<file path="config.mk">
export PLATFORM = asap7
export DESIGN_NAME = uart_tx_scheduler
export DESIGN_NICKNAME = d
export VERILOG_FILES = /design/src/rtl/uart_tx_scheduler.sv
export SDC_FILE = /design/constraint.sdc
export NUM_CORES = 1
export LEC_CHECK = 0
export ABC_CLOCK_PERIOD_IN_PS = 620
export BUFFER_PORTS_ARGS = -buffer_cell BUFx2_ASAP7_75t_R
export CAP_MARGIN = 30
export CORE_MARGIN = 2.5
export CORE_UTILIZATION = 53
export CORNER = WC
export CTS_BUF_LIST = BUFx2_ASAP7_75t_R
export DETAILED_ROUTE_END_ITERATION = 10
export PLACE_DENSITY = 0.84
export SLEW_MARGIN = 20
export SYNTH_ARGS = -nofsm -noshare
export SYNTH_HDL_FRONTEND = slang
export SYNTH_SLANG_ARGS = --single-unit
</file>
<file path="constraint.sdc">
# times in ps, capacitances in fF
create_clock -name clock_i -period 620 [get_ports clock_i]
set_input_delay 124 -clock clock_i [delete_from_list [all_inputs] [get_ports clock_i]]
set_output_delay 124 -clock clock_i [all_outputs]
set_load 10 [all_outputs]
</file>
<file path="src/rtl/uart_tx_scheduler.sv">
`default_nettype none
// ============================================================================
// Module   : uart_tx_scheduler
// Brief    : Round-robin packet arbiter sharing one UART transmitter write
//            port, with full-flag backpressure and a starvation watchdog.
// Revision : 1.0
// ============================================================================
module uart_tx_scheduler #(
  parameter int NUM_REQ        = 4,
  parameter int DATA_WIDTH     = 8,
  parameter int TIMEOUT_CYCLES = 64,
  parameter int CNT_WIDTH      = 8
) (
  input  logic                          clock_i,
  input  logic                          reset_i,
  input  logic [NUM_REQ-1:0]            req_valid_i,
  input  logic [NUM_REQ*DATA_WIDTH-1:0] req_data_i,
  input  logic [NUM_REQ-1:0]            req_last_i,
  output logic [NUM_REQ-1:0]            req_ready_o,
  output logic [NUM_REQ-1:0]            grant_o,
  output logic                          busy_o,
  output logic [DATA_WIDTH-1:0]         data_o,
  output logic                          data_write_o,
  input  logic                          data_buffer_full_i,
  output logic                          timeout_o,
  output logic [$clog2(NUM_REQ)-1:0]    timeout_id_o
);

  localparam int ID_WIDTH = $clog2(NUM_REQ);

  localparam logic [0:0] ST_IDLE = 1'b0;
  localparam logic [0:0] ST_XFER = 1'b1;

  localparam logic [CNT_WIDTH-1:0] C_TIMEOUT   = CNT_WIDTH'(TIMEOUT_CYCLES);
  localparam logic [ID_WIDTH-1:0]  C_LAST_INIT = ID_WIDTH'(NUM_REQ - 1);
  localparam logic                 C_WDOG_EN   = (TIMEOUT_CYCLES != 0);

  logic [0:0]           state_q,      state_d;
  logic [NUM_REQ-1:0]   grant_q,      grant_d;
  logic [ID_WIDTH-1:0]  owner_q,      owner_d;
  logic [ID_WIDTH-1:0]  last_grant_q, last_grant_d;
  logic [CNT_WIDTH-1:0] wdog_q,       wdog_d;
  logic                 timeout_q,    timeout_d;
  logic [ID_WIDTH-1:0]  timeout_id_q, timeout_id_d;

  logic                 in_xfer;
  logic                 owner_valid;
  logic                 owner_last;
  logic                 xfer_fire;
  logic                 starving;
  logic                 wdog_expire;
  logic [CNT_WIDTH-1:0] wdog_inc;
  logic                 pick_found;
  logic [ID_WIDTH-1:0]  pick_idx;
  logic [ID_WIDTH-1:0]  cand;

  logic [DATA_WIDTH-1:0] req_bytes [NUM_REQ];

  for (genvar k = 0; k < NUM_REQ; k++) begin : g_unpack
    assign req_bytes[k] = req_data_i[k*DATA_WIDTH +: DATA_WIDTH];
  end

  // Search starts just after the previous owner so every requester gets a turn.
  always_comb begin
    pick_found = 1'b0;
    pick_idx   = '0;
    cand       = '0;
    for (int i = 1; i <= NUM_REQ; i++) begin
      cand = ID_WIDTH'((int'(last_grant_q) + i) % NUM_REQ);
      if (!pick_found && req_valid_i[cand]) begin
        pick_found = 1'b1;
        pick_idx   = cand;
      end
    end
  end

  assign in_xfer     = (state_q == ST_XFER);
  assign owner_valid = req_valid_i[owner_q];
  assign owner_last  = req_last_i[owner_q];
  assign xfer_fire   = in_xfer & owner_valid & ~data_buffer_full_i;
  // A full transmitter is not the requester's fault, so it never feeds the watchdog.
  assign starving    = in_xfer & ~owner_valid & ~data_buffer_full_i;
  assign wdog_inc    = wdog_q + CNT_WIDTH'(1);
  assign wdog_expire = C_WDOG_EN & starving & (wdog_inc == C_TIMEOUT);

  assign req_ready_o  = grant_q & {NUM_REQ{~data_buffer_full_i}};
  assign data_write_o = xfer_fire;
  assign data_o       = xfer_fire ? req_bytes[owner_q] : '0;
  assign grant_o      = grant_q;
  assign busy_o       = in_xfer;
  assign timeout_o    = timeout_q;
  assign timeout_id_o = timeout_id_q;

  always_comb begin
    state_d      = state_q;
    grant_d      = grant_q;
    owner_d      = owner_q;
    last_grant_d = last_grant_q;
    wdog_d       = wdog_q;
    timeout_d    = 1'b0;
    timeout_id_d = timeout_id_q;
    case (state_q)
      ST_IDLE: begin
        wdog_d = '0;
        if (pick_found) begin
          state_d = ST_XFER;
          owner_d = pick_idx;
          grant_d = NUM_REQ'(1) << pick_idx;
        end
      end
      ST_XFER: begin
        if (xfer_fire) begin
          wdog_d = '0;
          if (owner_last) begin
            state_d      = ST_IDLE;
            grant_d      = '0;
            last_grant_d = owner_q;
          end
        end else if (wdog_expire) begin
          wdog_d       = '0;
          state_d      = ST_IDLE;
          grant_d      = '0;
          last_grant_d = owner_q;
          timeout_d    = 1'b1;
          timeout_id_d = owner_q;
        end else if (C_WDOG_EN && starving) begin
          wdog_d = wdog_inc;
        end
      end
      default: begin
        state_d = ST_IDLE;
        grant_d = '0;
        wdog_d  = '0;
      end
    endcase
  end

  always_ff @(posedge clock_i or posedge reset_i) begin
    if (reset_i) begin
      state_q      <= ST_IDLE;
      grant_q      <= '0;
      owner_q      <= '0;
      last_grant_q <= C_LAST_INIT;
      wdog_q       <= '0;
      timeout_q    <= 1'b0;
      timeout_id_q <= '0;
    end else begin
      state_q      <= state_d;
      grant_q      <= grant_d;
      owner_q      <= owner_d;
      last_grant_q <= last_grant_d;
      wdog_q       <= wdog_d;
      timeout_q    <= timeout_d;
      timeout_id_q <= timeout_id_d;
    end
  end

endmodule
`default_nettype wire
</file>
## Word level (Yosys, flattened, before mapping)

Cells that the tools add are included.
W data, S select, Z words.

| word-level totals | value |
|---|---|
| flip-flop bits (word level) | 20 |
| input port bits | 43 |
| output and inout bits | 21 |
| logic and storage cells | 91 |

| operators by class | value |
|---|---|
| add/sub/neg operators | 5 |
| order comparisons | 6 |
| equal/unequal tests | 6 |
| shifts and indexed selects | 1 |
| muxes and demuxes | 44 |
| bitwise gates (word level) | 11 |
| reductions and logical operators | 11 |

Operators with widths:

| cell | number |
|---|---|
| $mux W8 | 6 |
| $mux W1 | 17 |
| $bmux W8 S2 | 1 |
| $mux W4 | 4 |
| $pmux W8 S2 | 1 |
| $lt A2 B3 Y1 const B | 5 |
| $mux W2 | 7 |
| $bmux W1 S2 | 6 |
| $reduce_and A3 Y1 | 3 |
| $add A8 B1 Y8 const B | 1 |
| $eq A8 B7 Y1 const B | 1 |
| $pmux W4 S2 | 1 |
| $and A1 B1 Y1 | 5 |
| $add A2 B1 Y2 const B | 2 |
| $add A2 B2 Y2 const B | 2 |
| $and A4 B4 Y4 | 1 |
| $ne A2 B2 Y1 const B | 2 |
| $ne A4 B1 Y1 const B | 1 |
| $not A1 Y1 | 4 |
| $shl A1 B2 Y4 const A | 1 |
| $ge A3 B3 Y1 const B | 1 |
| $logic_and A1 B1 Y1 | 3 |
| $logic_not A1 Y1 | 3 |
| $ne A3 B1 Y1 const B | 1 |
| 5 further kinds | 5 |

## Depth between registers and ports, before layout

Gate-level depths: netlist of run 1.

| depth | value |
|---|---|
| depth in word-level cells | 16 |
| gate-level depth with buffers | 8 |
| depth with buffers taken out | 6 |

## Worst setup path after synthesis of run 1

Ideal clock, no wire load.

| path | value |
|---|---|
| path kind | input port to output port |
| from | input port data_buffer_full_i |
| to | output port data_o[0] |
| data arrival time | 457.1 ps |
| slack | 38.9 ps |
| stages on the path | 7 |
| cells stage by stage | BUFx2 NOR2x1 INVx1 NOR3x1 BUFx2 OA211x2 BUFx2 |

| on the way | value |
|---|---|
| longest elaborated chain between the ends | 3 |

Ends and longest elaborated chain:

| item | line | text |
|---|---|---|
| from (decl) | 24 | `input logic data_buffer_full_i,` |
| $not A1 Y1 | 80 | `assign xfer_fire = in_xfer & owner_valid & ~data_buffer_full_i;` |
| $and A1 B1 Y1 | 80 |  |
| named net data_write_o | 23 | `output logic data_write_o,` |
| $mux W8 | 88 | `assign data_o = xfer_fire ? req_bytes[owner_q] : '0;` |
| to (decl) | 22 | `output logic [DATA_WIDTH-1:0] data_o,` |

The timed path passes the listed nets, and every way through them passes these cells.

## Worst setup path in the final report of run 1

| path | value |
|---|---|
| from | register owner_q[1] |
| to | output port data_o[4] |

| on the way | value |
|---|---|
| longest elaborated chain between the ends | 5 |
| elaborated cells between the ends (all ways) | 9 |
| classes of those cells | mux: 6; bitwise: 3 |

Ends and longest elaborated chain:

| item | line | text |
|---|---|---|
| from (decl) | 40 | `logic [ID_WIDTH-1:0] owner_q, owner_d;` |
| from (signal assigned) | 150 | `owner_q <= owner_d;` |
| $bmux W1 S2 / $not A2 Y3 (equally long branches) | 78, 88 |  |
| $mux W1 (implied by the code) / $bmux W8 S2 (equally long branches) | 78, 88 |  |
| $and A1 B1 Y1 / $mux W8 (equally long branches) (2 in a row) | 80, 88 |  |
| $mux W8 (*) | 88 |  |

Mark *: on every way between the ends. The rest lies on a longest branch, timed or not. The select of a mux whose other input is x is not followed.

==> reports/qor.csv, run 1 <==
metric,value,unit
synth_seq_cells,20,
synth_area_leaders,"DFFASRHQNx1, AO21x1, AND2x2",
layout_commonest_cell,BUFx2,
finalHoldWorstSlack,80.1,ps
p_leak,309,nW
min_period,598,ps
antenna_left,0,
tritoncts,built,
drc,0,
fmax,1.67,GHz
initialDrtViolationCount,65,
path_class,reg -> out,
path_clk_slew,53,ps
gp_congestion,0.527,
worst_pin_slew,154,ps
drive_above_1_share,50.4,%
instances_no_fill,312,
overflow,0,
fill_cells,238,
num_rows,23,
endpoint_kind,output port,
synthCells,195,
port_buffers,63,
synth_ff_type,DFFASRHQNx1,
postCtsSetupBuffers,0,
dp.final_hpwl,482,um
skew,6.69,ps
yosys_warnings,1,
cp_data_required_time,496,ps
register_area,7.58,um^2
cts_buffers,3,
path_max_fanout,21,
async_reset_ff_share,100,%
post-place-ws,55.0,ps
rsz0062_at_grt,no,
ys_seq_area_share,32.6,%
worstPathArrival,474,ps
grt_pass1_wl,882,um
synth_top_cell_by_area,DFFASRHQNx1,
insertion_delay,70,ps
clockBufferDepth,2,
setup_slack,21.8,ps
dp_cells,308,
p_per_area,7180,nW/um^2
synth.avg_cell_area,0.119,um^2
htree_num_levels,1,
final_cell_mix,"BUFx2, AO21x1, AND2x2",
start_util,57.3,%
dieWidth,11.6,um
hold_violations,0,
dieArea,135,um^2
maxCapViolCount,0,
min_period_over_period,96.5,%
grtUsageTotal,5.01,%
irDropWorstVdd,2600,uV
synth_top_area_share,32.6,%
vias,1929,
area_growth,26.5,%
numClockSinks,20,
grt_max_degree,22,
firstDrtPassIters,4,
tns,0,ps
core,40.6,um^2
start_kind,flop,
ios,64,
die_h,11.6,um
status,"finished, final reports clean",
viasPerCell,6.18,
syn_area,23.2,um^2
slew_viol_final,0,
cts_root_buf,BUFx2,
multi_input_area,13.3,um^2
hold_class,in -> async,
synth.distinct_cells,27,
diodes,0,
totalWireLength,563,um
avgRoutedWirePerCell,1.80,um
final_nets,310,
setup-violations-final,0,
grt_pass1_vias,1821,
slew_headroom,51.9,%
utilization,72.4,%
## state kept, by name, summed over array words and instances (netlist names)
name and count:
owner_q 2, wdog_q 8, timeout_o 1, timeout_id_o 2
last_grant_q 2, grant_o 4, busy_o 1
## synthesized netlist by cell type (5+ instances only)
| master | n |
|---|---|
| DFFASRHQNx1 | 20 |
| OR3x1 | 5 |
| OA21x2 | 7 |
| AND2x2 | 21 |
| OA211x2 | 13 |
| OR2x2 | 13 |
| NAND2x1 | 12 |
| AO21x1 | 22 |
| NOR2x1 | 8 |
| BUFx2 | 19 |
| AND3x1 | 7 |
| INVx1 | 20 |
## power by group
part           switching [mW]  total [mW]  internal [mW]
Sequential            0.00805      0.0430         0.0349
Clock                 0.00917      0.0134        0.00425
Combinational          0.0893       0.155         0.0649
## final cells by class
type                    instances  area share, %
clock buffers                   3          0.744
inverters                      22           3.47
multi-input cells             132           45.1
flip-flops and latches         20           25.8
tie cells                      20           2.98
well taps                      46           4.56
repair buffers                 68           17.1
clock inverters                 1          0.198
## metal layers
metal	global-route usage, %	vias to the layer above	wire, um
M1	-	774	-
M2	8.36	982	158
M3	8.87	124	242
M4	3.06	49	69
M5	4.77	0	93
M6	0	0	0
M7	0	-	0
## path summary, 6_finish.rpt
path,slack (ps),end,depth (start not counted),from
hold / removal,80,grant_o[0]$_DFFE_PP0P_,2,reset_i
max in group asynchronous,415,wdog_q[5]$_DFFE_PP0P_,3,reset_i
setup reg to reg,106,grant_o[0]$_DFFE_PP0P_,6,wdog_q[2]$_DFFE_PP0P_
setup / recovery,22,data_o[4],6,owner_q[1]$_DFFE_PP0P_
min in group clock_i,102,wdog_q[1]$_DFFE_PP0P_,2,wdog_q[1]$_DFFE_PP0P_
hold reg to reg,102,wdog_q[1]$_DFFE_PP0P_,2,wdog_q[1]$_DFFE_PP0P_
## metrics by stage
step / instance area [um^2] / total power [mW]
3_3_place_gp: 28.9 / 0.196
4_1_cts: 29.2 / 0.210
6_report: 29.4 / 0.211
2_1_floorplan: 24.1 / 0.180
3_5_place_dp: 28.9 / 0.197
5_1_grt: 29.4 / 0.219
## repair_timing
| action | CTS | global route |
|---|---|---|
| hold buffers | 0 | 0 |
| gates cloned | 0 | 0 |
| endpoints found under the setup margin | 8 | 8 |
| gates resized for setup | 2 | 3 |
## critical path: stages, from the launching register on
cell         delay, ps
DFFASRHQNx1        123
BUFx6f              55
INVx3               38
AO21x1              41
OR2x2               34
OA211x2             52
BUFx2               56
## cells by family (layout without fill, tap and decap cells)
kind of cell	after synthesis	count (layout)	share of synthesized area, %
and+or+nand+nor	75	75	29.7
other	1	20	0.188
xor gates and xnor gates	2	2	1.38
buffers and inverters	42	94	10.7
AOI/OAI and AO/OA	55	55	25.5
DFF	20	20	32.6
(Power assumes the default switching activity.)
==> inputs of run 2 (changes only) <==
--- a/config.mk
+++ b/config.mk
@@ -5,16 +5,17 @@
 export SDC_FILE = /design/constraint.sdc
 export NUM_CORES = 1
 export LEC_CHECK = 0
-export ABC_CLOCK_PERIOD_IN_PS = 620
+export ABC_CLOCK_PERIOD_IN_PS = 635
 export BUFFER_PORTS_ARGS = -buffer_cell BUFx2_ASAP7_75t_R
 export CAP_MARGIN = 30
+export CORE_ASPECT_RATIO = 1.25
 export CORE_MARGIN = 2.5
 export CORE_UTILIZATION = 53
 export CORNER = WC
 export CTS_BUF_LIST = BUFx2_ASAP7_75t_R
 export DETAILED_ROUTE_END_ITERATION = 10
 export PLACE_DENSITY = 0.84
-export SLEW_MARGIN = 20
+export SLEW_MARGIN = 15
 export SYNTH_ARGS = -nofsm -noshare
 export SYNTH_HDL_FRONTEND = slang
 export SYNTH_SLANG_ARGS = --single-unit
==> constraint.sdc (replaced) <==
# times in ps, capacitances in fF
create_clock -name clock_i -period 635 [get_ports clock_i]
set_input_delay 127 -clock clock_i [delete_from_list [all_inputs] [get_ports clock_i]]
set_output_delay 127 -clock clock_i [all_outputs]
set_load 10 [all_outputs]
==> reports/qor.csv, run 2 (synthesis results as in run 1) <==
metric,value,unit,change
worst_pin_slew,115,ps,-39.2 ps
diodes,0,,unchanged
wl_m3,266,um,+9.9%
path_clk_slew,53,ps,about the same
die_h,12.4,um,+6.7%
cp_data_required_time,508,ps,+12 ps
final_cell_mix,"BUFx2, AO21x1, AND2x2",,
min_period_over_period,96.5,%,
startpoint,owner_q[1]$_DFFE_PP0P_,,
overflow,0,,unchanged
initialDrtViolationCount,49,,-25%
path_max_fanout,11,,-48%
slew_viol_final,0,,unchanged
slew_headroom,64.2,%,+12 points
firstDrtPassIters,4,,unchanged
drc,0,,unchanged
grt_pass1_vias,1856,,+1.9%
path_delay_family,compound AO/OA/AOI/OAI gates,,
reg2regPathDepth,6,,unchanged
viasPerCell,6.14,,-0.67%
path_class,reg -> out,,
worstPathArrival,486,ps,+12 ps
dieArea,135,um^2,+0.31%
dieWidth,10.9,um,-6.0%
endpoint,data_o[7],,
status,"finished, final reports clean",,
crit_slowest_cell,DFFASRHQNx1,,
antenna_left,0,,unchanged
cp.depth,6,,unchanged
tns,0,ps,unchanged
core,40.9,um^2,+0.90%
largest_reg_flops,8,,unchanged
num_rows,26,,+13%
fmax,1.63,GHz,
irDropWorstVdd,3540,uV,+36%
start_kind,flop,,
r2r_start,wdog_q[2]$_DFFE_PP0P_,,
max_stage_delay,99,ps,-24 ps
insertion_delay,68,ps,about the same
avgRoutedWirePerCell,1.79,um,-0.63%
numClockSinks,20,,unchanged
setup-violations-final,0,,unchanged
min_period,613,ps,
utilization,71.9,%,-0.50 points
port_buffers,63,,unchanged
hold_class,in -> async,,
drive_above_1_share,50.2,%,-0.19 points
cts_buffers,3,,unchanged
rr_endpoint,grant_o[0]$_DFFE_PP0P_,,
p_per_area,6950,nW/um^2,-3.1%
htree_num_levels,1,,unchanged
p_leak,308,nW,-0.60%
grtUsageTotal,5.00,%,-0.013 points
grt_pass1_wl,869,um,-1.5%
cts_root_buf,BUFx2,,
tritoncts,built,,
maxCapViolCount,0,,unchanged
final_nets,311,,+0.32%
ios,64,,unchanged
wl_m4,79,um,+14%
crit_top_cell,OA211x2,,
layout_commonest_cell,BUFx2,,
gp_congestion,0.497,,-5.6%
area_growth,26.7,%,
r2r_slack,129,ps,+24 ps
cp_cell_sequence,BUFx3 -> NAND2x1 -> OA211x2 -> NOR3x1 -> OA211x2 -> BUFx2,,
routed.top_layer,M5,,
crit_buf_inv,2,,-1
start_util,56.8,%,-0.51 points
totalWireLength,572,um,+1.6%
grt_max_degree,21,,-4.5%
top_register,wdog_q,,
vias,1959,,+1.6%
hold_violations,0,,unchanged
endpoint_kind,output port,,
wl_m2,159,um,+0.63%
rsz0062_at_grt,no,,
clockBufferDepth,2,,unchanged
dp.final_hpwl,500,um,+3.8%
skew,7.17,ps,+0.480 ps
==> run 2: cell count changes in the layout (fill, tap and decap cells not counted), sizes merged <==
cell  previous run  this run
BUF             71        72
==> run 2: timing repair <==
action / CTS / global route
resized for setup: 0 / 1
hold buffers: 0 / 0
setup endpoints to repair: 8 / 8
setup buffers: 1 / 0
pin swaps: 0 / 0
==> run 2: power by group <==
part,switching (mW),internal (mW)
clock network,0.00869,0.00415
registers,0.00694,0.0341
logic,0.0876,0.0631
total,0.103,0.101
==> run 2: through the flow <==
stage,setup WS [ps],std cells,hold slack [ps],instance area (um^2),total power [mW]
after detailed placement,68.9,314,102,29.1,0.192
after global routing,0.830,319,65.0,29.5,0.213
after CTS,10.8,319,68.8,29.4,0.206
final,21.9,319,70.3,29.5,0.205
after floorplan,47.9,214,98.2,24.1,0.176
after global placement,72.7,314,101,29.1,0.191
==> run 2: area by class of cell <==
cell class	count	area (um^2)
repair buffers	69	5.06
clock buffers	3	0.219
tie cells	20	0.875
inverters	22	1.01
clock inverters	1	0.0583
multi-input cells	132	13.1
well taps	52	1.52
flip-flops and latches	20	7.58
fillers	252	11.5
==> run 2: routing by layer <==
layer / up-vias / GRT usage (%)
M4: 42 / 3.67
M6: 0 / 0
M3: 135 / 10.0
M2: 1005 / 7.40
M5: 0 / 3.71
M1: 777 / -
M7: - / 0
==> run 2: worst min path at each step <==
stage | startpoint | end | slack (ps) | cells after the start
6_report | reset_i | grant_o[2]$_DFFE_PP0P_ | 70 | 2
5_1_grt | reset_i | grant_o[2]$_DFFE_PP0P_ | 65 | 2
4_1_cts | reset_i | grant_o[2]$_DFFE_PP0P_ | 69 | 2
3_5_place_dp | wdog_q[1]$_DFFE_PP0P_ | wdog_q[1]$_DFFE_PP0P_ | 102 | 2
3_3_place_gp | wdog_q[1]$_DFFE_PP0P_ | wdog_q[1]$_DFFE_PP0P_ | 101 | 2
2_1_floorplan | wdog_q[1]$_DFFE_PP0P_ | wdog_q[1]$_DFFE_PP0P_ | 98 | 2
==> inputs of run 3 (changes only) <==
--- a/config.mk
+++ b/config.mk
@@ -8,13 +8,15 @@
 export ABC_CLOCK_PERIOD_IN_PS = 635
 export BUFFER_PORTS_ARGS = -buffer_cell BUFx2_ASAP7_75t_R
 export CAP_MARGIN = 30
+export CELL_PAD_IN_SITES_DETAIL_PLACEMENT = 1
+export CELL_PAD_IN_SITES_GLOBAL_PLACEMENT = 1
 export CORE_ASPECT_RATIO = 1.25
 export CORE_MARGIN = 2.5
-export CORE_UTILIZATION = 53
+export CORE_UTILIZATION = 39
 export CORNER = WC
 export CTS_BUF_LIST = BUFx2_ASAP7_75t_R
 export DETAILED_ROUTE_END_ITERATION = 10
-export PLACE_DENSITY = 0.84
+export PLACE_DENSITY = 0.83
 export SLEW_MARGIN = 15
 export SYNTH_ARGS = -nofsm -noshare
 export SYNTH_HDL_FRONTEND = slang
==> reports/qor.csv, run 3 (synthesis results as in run 1) <==
metric,value,unit,change
status,"finished, final reports clean",,
crit_top_cell,OA211x2,,
layout_commonest_cell,BUFx2,,
path_max_fanout,11,,unchanged
grt_util_m3,8.61,%,-1.4 points
antenna_left,0,,unchanged
insertion_delay,69,ps,about the same
hold_class,in -> async,,
numClockSinks,20,,unchanged
cp_data_required_time,508,ps,about the same
dpl-instance-area,29.4,um^2,+1.3%
dieWidth,11.9,um,+9.0%
start_util,40.5,%,-16 points
num_rows,31,,+19%
overflow,0,,unchanged
initialDrtViolationCount,41,,-16%
htree_num_levels,1,,unchanged
maxCapViolCount,0,,unchanged
wl_m2,193,um,+21%
use_m2,7.37,%,-0.030 points
instances_no_fill,330,,+3.4%
dp_cells,325,,+3.5%
worstPathArrival,488,ps,about the same
hold_buffers,0,,unchanged
max_stage_delay,103,ps,+4 ps
core,57.4,um^2,+40%
area_growth,28.5,%,
crit_buf_inv,2,,unchanged
min_period,615,ps,+1.44 ps
port_buffers,63,,unchanged
wl_m3,264,um,-0.75%
worst_pin_slew,116,ps,+1.03 ps
drive_above_1_share,50.4,%,+0.19 points
endpoint_kind,output port,,
gp_congestion,0.554,,+11%
tritoncts,built,,
ios,64,,unchanged
p_leak,309,nW,+0.62%
totalWireLength,617,um,+7.9%
firstDrtPassIters,4,,unchanged
avgRoutedWirePerCell,1.87,um,+4.3%
vias,1899,,-3.1%
cts_root_buf,BUFx2,,
drc,0,,unchanged
grt_max_degree,20,,-4.8%
path_class,reg -> out,,
busiest_layer,M3,,
power,0.207,mW,+0.90%
viasPerCell,5.75,,-6.3%
dieArea,162,um^2,+20%
postCtsSetupBuffers,1,,unchanged
ctsResizeCount,0,,unchanged
irDropWorstVdd,1610,uV,-54%
cts_buffers,3,,unchanged
crit_slowest_cell,DFFASRHQNx1,,
dp.final_hpwl,539,um,+7.7%
gr-usage-m4,5.28,%,+1.6 points
min_period_over_period,96.8,%,+0.23 points
clockBufferDepth,2,,unchanged
start_kind,flop,,
skew,7.47,ps,+0.300 ps
grt_pass1_wl,960,um,+10%
final_cell_mix,"BUFx2, AO21x1, AND2x2",,
tns,0,ps,unchanged
top_register,wdog_q,,
hold_violations,0,,unchanged
setup-violations-final,0,,unchanged
wl_m4,127,um,+61%
fmax,1.63,GHz,-0.24%
path_clk_slew,56,ps,+2 ps
final_nets,312,,+0.32%
rsz0062_at_grt,no,,
diodes,0,,unchanged
path_delay_family,compound AO/OA/AOI/OAI gates,,
p_per_area,6920,nW/um^2,-0.48%
largest_reg_flops,8,,unchanged
die_h,13.6,um,+9.9%
fin_area,29.9,um^2,+1.4%
grt_pass1_vias,1963,,+5.8%
utilization,52.0,%,-20 points
slew_headroom,63.9,%,-0.32 points
cp_cell_sequence,BUFx6f -> NAND2x1 -> OA211x2 -> NOR3x1 -> OA211x2 -> BUFx2,,
grtUsageTotal,4.67,%,-0.33 points
slew_viol_final,0,,unchanged
## run 3: final timing paths
kind | start | end | slack [ps] | depth (start not counted)
worst max-delay path | owner_q[1]$_DFFE_PP0P_ | data_o[2] | 20 | 6
worst max register to register | wdog_q[2]$_DFFE_PP0P_ | grant_o[0]$_DFFE_PP0P_ | 130 | 6
max in group asynchronous | reset_i | wdog_q[6]$_DFFE_PP0P_ | 445 | 3
worst min register to register | wdog_q[1]$_DFFE_PP0P_ | wdog_q[1]$_DFFE_PP0P_ | 101 | 2
min in group clock_i | wdog_q[1]$_DFFE_PP0P_ | wdog_q[1]$_DFFE_PP0P_ | 101 | 2
worst min-delay path | reset_i | grant_o[3]$_DFFE_PP0P_ | 66 | 2
## run 3: power by group
part / internal [mW] / total [mW] / switching, mW
Combinational: 0.0640 / 0.152 / 0.0876
Sequential: 0.0341 / 0.0416 / 0.00747
Clock: 0.00416 / 0.0132 / 0.00899
Total: 0.102 / 0.207 / 0.104
## run 3: per-layer routing
| layer | part of all wire, % | vias to the layer above |
|---|---|---|
| M7 | 0 | - |
| M3 | 43 | 102 |
| M4 | 21 | 21 |
| M2 | 31 | 997 |
| M1 | - | 779 |
| M5 | 5.2 | 0 |
| M6 | 0 | 0 |
## run 3: area by class of cell
class,count,area (um^2)
clock buffer,3,0.219
fill,454,27.5
timing repair buffer,70,5.18
multi-input combinational,132,13.1
sequential,20,7.58
tap,62,1.81
clock inverter,1,0.0583
tie,20,0.875
inverter,22,1.01
## run 3: through the flow
| stage | worst slack, ps | hold WS, ps |
|---|---|---|
| after floorplan | 47.9 | 98.2 |
| after global placement | 69.1 | 101 |
| after detailed placement | 61.6 | 103 |
| after CTS | 19.5 | 68.0 |
| after global routing | 0.781 | 66.5 |
| final | 20.5 | 66.4 |
